## config.mk

```make
export PLATFORM = ihp-sg13g2
export DESIGN_NAME = serial_add_compare
export DESIGN_NICKNAME = d
export VERILOG_FILES = /design/src/rtl/sac_pkg.sv /design/src/rtl/serial_digit_adder.sv /design/src/rtl/serial_add_compare.sv
export SDC_FILE = /design/constraint.sdc
export NUM_CORES = 1
export LEC_CHECK = 0
export ABC_AREA = 1
export BUFFER_PORTS_ARGS = -buffer_cell sg13g2_buf_2
export CORE_MARGIN = 20
export CORE_UTILIZATION = 50
export CTS_BUF_LIST = sg13g2_buf_8
export DETAILED_ROUTE_END_ITERATION = 12
export HOLD_SLACK_MARGIN = 0.02
export PLACE_DENSITY = 0.84
export SYNTH_ARGS = -nofsm -noshare
export SYNTH_HDL_FRONTEND = slang
export SYNTH_SLANG_ARGS = --single-unit
export TNS_END_PERCENT = 5
```

## constraint.sdc

```tcl
create_clock -name clk -period 1 [get_ports clk]
set_clock_uncertainty 0.2 [all_clocks]
set_input_delay 0.1 -clock clk [delete_from_list [all_inputs] [get_ports clk]]
set_output_delay 0.1 -clock clk [all_outputs]
set_load 0.1 [all_outputs]
```

## src/rtl/sac_pkg.sv

```systemverilog
// Shared types and sizing helpers for the serial adder / magnitude comparator.
package sac_pkg;

   typedef enum logic [1:0] {IDLE, RUN, DONE} state_t;
   typedef enum logic [1:0] {CMP_EQ, CMP_LT, CMP_GT} cmp_t;

   function automatic int sac_steps(input int width, input int digit);
      return width / digit;
   endfunction

   // Step counter needs at least one bit even when a single step covers the word.
   function automatic int sac_cnt_w(input int width, input int digit);
      int s;
      s = width / digit;
      return (s < 2) ? 1 : $clog2(s);
   endfunction

endpackage

```

## src/rtl/serial_digit_adder.sv

```systemverilog
// DIGIT-bit combinational ripple adder; also exposes the carry into its top bit.
module serial_digit_adder #(
   parameter int DIGIT = 1
) (
   input  logic [DIGIT-1:0] a_d,
   input  logic [DIGIT-1:0] b_d,
   input  logic             cin,
   output logic [DIGIT-1:0] s_d,
   output logic             cout,
   output logic             c_msb
);

   logic [DIGIT:0] c;

   assign c[0] = cin;

   for (genvar i = 0; i < DIGIT; i++) begin : g_fa
      assign s_d[i]   = a_d[i] ^ b_d[i] ^ c[i];
      assign c[i+1]   = (a_d[i] & b_d[i]) | (c[i] & (a_d[i] ^ b_d[i]));
   end

   assign cout  = c[DIGIT];
   assign c_msb = c[DIGIT-1];

endmodule

```

## src/rtl/serial_add_compare.sv

```systemverilog
// Multi-cycle adder and magnitude comparator, DIGIT bits per clock, LSB first,
// behind valid/ready handshakes on both sides.
module serial_add_compare
   import sac_pkg::*;
#(
   parameter int WIDTH  = 8,
   parameter int DIGIT  = 1,
   parameter bit SIGNED = 1'b0
) (
   input  logic             clk,
   input  logic             rst_n,
   input  logic             in_valid,
   output logic             in_ready,
   input  logic [WIDTH-1:0] a,
   input  logic [WIDTH-1:0] b,
   output logic             out_valid,
   input  logic             out_ready,
   output logic [WIDTH-1:0] sum,
   output logic             cout,
   output logic             ovf,
   output logic             a_lt_b,
   output logic             a_eq_b,
   output logic             a_gt_b,
   output logic             busy
);

   localparam int STEPS = sac_steps(WIDTH, DIGIT);
   localparam int CW    = sac_cnt_w(WIDTH, DIGIT);
   // Flipping the sign bit maps two's-complement order onto unsigned order.
   localparam logic [WIDTH-1:0] MSB_FLIP = SIGNED ? {1'b1, {(WIDTH-1){1'b0}}} : '0;

   state_t           state, state_nxt;
   cmp_t             cmp, cmp_nxt;
   logic [CW-1:0]    step;
   logic [WIDTH-1:0] a_sh, b_sh, ca_sh, cb_sh, sum_sh, sum_shifted;
   logic             carry, last;
   logic [DIGIT-1:0] s_d;
   logic             d_cout, d_cmsb;
   logic             cout_r, ovf_r, lt_r, eq_r, gt_r;

   serial_digit_adder #(.DIGIT(DIGIT)) u_add (
      .a_d   (a_sh[DIGIT-1:0]),
      .b_d   (b_sh[DIGIT-1:0]),
      .cin   (carry),
      .s_d   (s_d),
      .cout  (d_cout),
      .c_msb (d_cmsb)
   );

   if (STEPS == 1) begin : g_one
      assign sum_shifted = s_d;
   end else begin : g_many
      assign sum_shifted = {s_d, sum_sh[WIDTH-1:DIGIT]};
   end

   assign last = (step == CW'(STEPS-1));

   always_comb begin
      cmp_nxt = cmp;
      if (ca_sh[DIGIT-1:0] > cb_sh[DIGIT-1:0])      cmp_nxt = CMP_GT;
      else if (ca_sh[DIGIT-1:0] < cb_sh[DIGIT-1:0]) cmp_nxt = CMP_LT;
   end

   always_comb begin
      state_nxt = state;
      case (state)
         IDLE:    if (in_valid)  state_nxt = RUN;
         RUN:     if (last)      state_nxt = DONE;
         DONE:    if (out_ready) state_nxt = IDLE;
         default:                state_nxt = IDLE;
      endcase
   end

   always_ff @(posedge clk or negedge rst_n) begin
      if (!rst_n) state <= IDLE;
      else        state <= state_nxt;
   end

   always_ff @(posedge clk or negedge rst_n) begin
      if (!rst_n) begin
         a_sh   <= '0;
         b_sh   <= '0;
         ca_sh  <= '0;
         cb_sh  <= '0;
         sum_sh <= '0;
         carry  <= 1'b0;
         cmp    <= CMP_EQ;
         step   <= '0;
         cout_r <= 1'b0;
         ovf_r  <= 1'b0;
         lt_r   <= 1'b0;
         eq_r   <= 1'b0;
         gt_r   <= 1'b0;
      end else if (state == IDLE && in_valid) begin
         a_sh  <= a;
         b_sh  <= b;
         ca_sh <= a ^ MSB_FLIP;
         cb_sh <= b ^ MSB_FLIP;
         carry <= 1'b0;
         cmp   <= CMP_EQ;
         step  <= '0;
      end else if (state == RUN) begin
         a_sh   <= a_sh >> DIGIT;
         b_sh   <= b_sh >> DIGIT;
         ca_sh  <= ca_sh >> DIGIT;
         cb_sh  <= cb_sh >> DIGIT;
         sum_sh <= sum_shifted;
         carry  <= d_cout;
         cmp    <= cmp_nxt;
         step   <= step + 1'b1;
         if (last) begin
            cout_r <= d_cout;
            ovf_r  <= SIGNED && (d_cmsb ^ d_cout);
            lt_r   <= (cmp_nxt == CMP_LT);
            eq_r   <= (cmp_nxt == CMP_EQ);
            gt_r   <= (cmp_nxt == CMP_GT);
         end
      end
   end

   assign in_ready  = (state == IDLE);
   assign busy      = (state != IDLE);
   assign out_valid = (state == DONE);
   assign sum       = sum_sh;
   assign cout      = cout_r;
   assign ovf       = ovf_r;
   assign a_lt_b    = lt_r;
   assign a_eq_b    = eq_r;
   assign a_gt_b    = gt_r;

endmodule

```

After elaboration in Yosys (flattened, before gate mapping)
Cells that the tools add are included.
{"block": "totals", "wordCells": 58, "output_inout_bits": 16, "input_bits": 20, "ff_bits": 52}
{"block": "classes", "n_reduce_logical": 8, "n_addsub": 1, "mux": 20, "n_bitwise": 6, "n_lt_le_gt_ge": 2, "n_eq_ne": 8}
{"operator": "$mux 8", "count": 8}
{"operator": "$mux 2", "count": 7}
{"operator": "$mux 3", "count": 2}
{"operator": "$pmux 2 s3", "count": 1}
{"operator": "$reduce_and 3->1", "count": 2}
{"operator": "$eq 2x1->1 const B", "count": 2}
{"operator": "$eq 2x2->1 const B", "count": 2}
{"operator": "$logic_not 2->1", "count": 2}
{"operator": "$ne 2x2->1 const B", "count": 2}
{"operator": "$reduce_bool 2->1", "count": 2}
{"operator": "$add 3x1->3 const B", "count": 1}
{"operator": "$eq 3x3->1 const B", "count": 1}
{"operator": "$and 1x1->1", "count": 2}
{"operator": "$mux 1", "count": 2}
{"operator": "$ne 2x1->1 const B", "count": 1}
{"operator": "$reduce_and 2->1", "count": 1}
{"operator": "$xor 1x1->1", "count": 2}
{"operator": "$gt 1x1->1", "count": 1}
{"operator": "$logic_and 1x1->1", "count": 1}
{"operator": "$lt 1x1->1", "count": 1}
{"operator": "$not 1->1", "count": 1}
{"operator": "$or 1x1->1", "count": 1}

Logic depth before layout (Yosys ltp)
{"block": "logic_depth", "ltp_word": 5, "ltp_mapped": 7, "mapped_depth_nobuf": 6}

Hierarchy
Synthesis repeated with hierarchy kept, for this count alone.
{"block": "unflattened", "cells_unflattened": 194, "hier_area_um2": 2999.1}
{"mod": "serial_add_compare", "area_per_inst_um2": 2902.9, "seq_area_each_um2": 1763.6, "cells_per_inst": 182, "n_inst": 1}
{"mod": "serial_digit_adder", "area_per_inst_um2": 96.2, "seq_area_each_um2": 0.0, "cells_per_inst": 12, "n_inst": 1}

Least setup slack after synthesis
No wires, ideal clock.
{"block": "synth_timing", "kind": "reg2out", "start": "register state[0]", "end": "output busy", "path_buffers": 0, "path_stages_with_launch": 3, "slack_ns": -0.774, "t_required_ns": 0.700, "arrival_ns": 1.474, "cell_sequence": "dfrbpq_1 -> nor2_1 -> inv_1"}
{"block": "synth_between", "elab_chain_len": 1}
{"element": "start, declared", "line": "serial_add_compare.sv:32", "rtl": "state_t state, state_nxt;"}
{"element": "start signal, assigned", "line": "serial_add_compare.sv:76", "rtl": "else state <= state_nxt;"}
{"element": "$reduce_bool 2->1", "line": "serial_add_compare.sv:122", "rtl": "assign busy = (state != IDLE);"}
{"element": "end, declared", "line": "serial_add_compare.sv:24", "rtl": "output logic busy"}
Every way passes these cells.

Final worst setup path
{"block": "layout_timing", "start": "register state[1]", "end": "register b_sh[0]"}
{"block": "layout_between", "elab_chain_len": 3, "elab_cells_between_ends": 5, "classes_between": "eq/ne: 1; mux: 1; reduce/logical: 3"}
{"element": "$logic_not 2->1", "line": "serial_add_compare.sv:94", "rtl": "end else if (state == IDLE && in_valid) begin"}
{"element": "$logic_and 1x1->1", "line": "serial_add_compare.sv:94"}
{"element": "$mux 8 or $reduce_bool 2->1 (tied branches)"}
{"element": "end signal, assigned", "line": "serial_add_compare.sv:104", "rtl": "b_sh <= b_sh >> DIGIT;"}
{"element": "end, declared", "line": "serial_add_compare.sv:35", "rtl": "logic [WIDTH-1:0] a_sh, b_sh, ca_sh, cb_sh, sum_sh, sum_shifted;"}
Parallel ways exist; a longest one is shown, timed or not.
A chain may end at the register's enable or synchronous reset.

==> run metrics <==
Final min period=1.11 ns; clock network power share=0.144; Layout fillers=198; initial drt markers=100; num rows=19; Fmax=902 MHz; IO Pins=36; r2r startpoint=state[1]; synthesized area per cell=15.9 µm²; main flop type after synthesis=dfrbpq_1; H-tree depth=3; Die Span X=117 µm; Crit path max-delay family=simple AND/OR/NAND/NOR gates; first-pass GRT wire length=10200 µm; HP Class=reg -> reg; largest net degree at the start of global routing=9; via count=1607; worst path bufs/invs=3; CTS tree=built; CP arrival=0.96 ns; CP startpoint kind=flop; CP max stage cell=dfrbpq_2; endpoint type of the worst setup path=flop; Synth area leaders=dfrbpq_1 (60%), nand2_1 (18%), nand3_1 (5.2%), inv_1 (2.6%), o21ai_1 (2.5%); tap cells=0; FF+latch count, synth=36; mux contribution to synthesized area=0.00615; antenna cell count=0; Via density=5.76; Switching Fraction=0.377; Clock Latency Late Sink=0.17 ns; initial core utilization=0.538; Nets=295; CP startpoint=state[1]; Final ANT Viol Nets=0; critical path required time=0.85 ns; status=finished, violations left; placer congestion estimate=0.497; Switching Power=0.00285 W; Setup violations, final=31; CTS Root Cell=buf_8; final hold vios=0; RSZ-0062 raised after global routing=true; internal power=0.00471 W; Die Span Y=117 µm; CTS clk-pin slew, worst paths=0.03 ns; power density cells=1790 mW/mm²; Remaining Overflow, GRT=0; Yosys top cell area share=0.598; Period Utilization, post-route=1.11; DRC Markers=0; Mapped Cells=186; share of cells above drive strength 1=0.301; die area=0.0136 mm²; PortBufs=34; delay of the slowest critical-path stage=0.21 ns; critical-path cell list=inv_4, nand2_2, inv_4, nor2_2, buf_1, nand2_1, nand2_1; largest family of logic cells by synthesized area=simple AND/OR/NAND/NOR gates; Synth Net Count=206; vias in the first global route=1578; pre-CTS setup slack=-0.0251 ns; Clock Path Buffers=2; dpl hpwl=4020 µm; Leak=122 nW; Syn. warnings=1; clk sink count=36; Comb pwr share=0.432; routed wire length=7000 µm; drt pass-1 iters=4; Core Region=0.00548 mm²; Mapped Area=0.00295 mm²; post-synthesis compound-gate area fraction=0.0553; synthesis-to-finish area growth=43.4%; hold slack=0.0895 ns; area leader, netlist=dfrbpq_1; register share of total power=0.425; CTS buffer count=9; max_cap viols=0; max-fanout violation count=0; CP max FO=4; worst setup path class=reg -> reg; Total GRT Usage=0.0686; Worst-Margin Slew=0.218 ns; setup ws final=-0.109 ns; post-synthesis xor/xnor area fraction=0; sequential area share after synthesis=0.598; min-delay src=a_gt_b; failing checks=negative setup slack; Rel. slew slack=0.913; simple-gate share of the synthesized area=0.287; Final Max Slew Viols=0; Final Core Density=0.772; peak supply drop=17.3 mV; initial antenna violation count=0; Yosys cell types=21; DR WL/cell=25.1 µm
## worst register-to-register path: stages (launching register included)
cell and delay [ns]:
dfrbpq_2 0.21, inv_4 0.04, nand2_2 0.06, inv_4 0.04, nor2_2 0.16, buf_1 0.14
nand2_1 0.08, nand2_1 0.07
## synthesized netlist by cell type (all sizes together) (2+ instances only)
cell,n
a21oi,5
a22oi,3
nand2,76
nor2,10
o21ai,8
inv,17
nand3,17
nor3,2
buf,6
dfrbpq,36
nand2b,2
## final timing paths
check                      endpoint  slack, ns  cells past startpoint
setup / recovery            b_sh[0]      -0.11                      7
hold / removal               a_gt_b       0.09                      2
setup reg to reg            b_sh[0]      -0.11                      7
hold reg to reg              a_gt_b       0.09                      2
max in group asynchronous   a_sh[3]       0.04                      3
min in group asynchronous   b_sh[1]       0.34                      2
## cell families after synthesis
family	after synthesis
multiplexers	1
flip-flops	36
AO/OA/AOI/OAI	17
other	1
buffers and inverters	23
AND/OR/NAND/NOR	108
## flip-flops by register name, indices dropped and copies added (netlist names)
signal  cells
b_sh        8
a_eq_b      1
a_gt_b      1
step        3
a_lt_b      1
a_sh        8
cmp         2
state       2
carry       1
sum         8
cout        1
## area by class of cell
| type | instances | area [µm²] | share of cell area |
|---|---|---|---|
| Tie cell | 1 | 7.26 | 0.00172 |
| Inverter | 17 | 116 | 0.0274 |
| Timing Repair Buffer | 84 | 1010 | 0.238 |
| Clock buffer | 9 | 212 | 0.0502 |
| Sequential cell | 36 | 1770 | 0.418 |
| Multi-Input combinational cell | 126 | 1090 | 0.257 |
| Clock inverter | 6 | 32.7 | 0.00772 |
## cells in the final DEF (no fill, tap or decap), types with 4 or more instances in the layout
cell type,n
a21oi_1,4
buf_1,19
buf_2,37
buf_8,16
dfrbpq_1,33
dlygate4sd3_1,18
inv_1,18
inv_4,4
nand2_1,62
nand2_2,14
nand3_1,17
nor2_1,6
nor2_2,4
o21ai_1,8
## routing by layer
metal   global-route usage  routed length (µm)
Metal5                   0                   0
Metal4             0.00379                 473
Metal3              0.0918                2640
Metal2               0.192                3890
## repair_timing
action | in CTS | in global routing
hold buffers | 18 | 0
gates cloned | 0 | 0
setup buffers | 1 | 6
resized for setup | 15 | 18
endpoints found under the hold margin | 18 | 0
endpoints found under the setup margin | 12 | 41
pin swaps | 2 | 5
## metrics by stage
stage	instance area [µm²]	instances	TNS [ns]	total power (W)
floorplan	2970	186	-0.140	0.00508
global placement	3470	239	0	0.00579
detailed placement	3470	239	-0.0901	0.00586
CTS	4120	273	-0.0672	0.00726
global route	4230	279	-2.70	0.00789
finish	4230	279	-1.62	0.00756
## power by group through the flow
stage | Sequential (W) | Combinational [W] | Clock, W
floorplan | 0.00390 | 0.00118 | 0
global placement | 0.00315 | 0.00263 | 0
detailed placement | 0.00317 | 0.00269 | 0
CTS | 0.00316 | 0.00301 | 0.00108
global route | 0.00325 | 0.00346 | 0.00117
finish | 0.00321 | 0.00326 | 0.00109
Power figures use the tool's default switching activity.
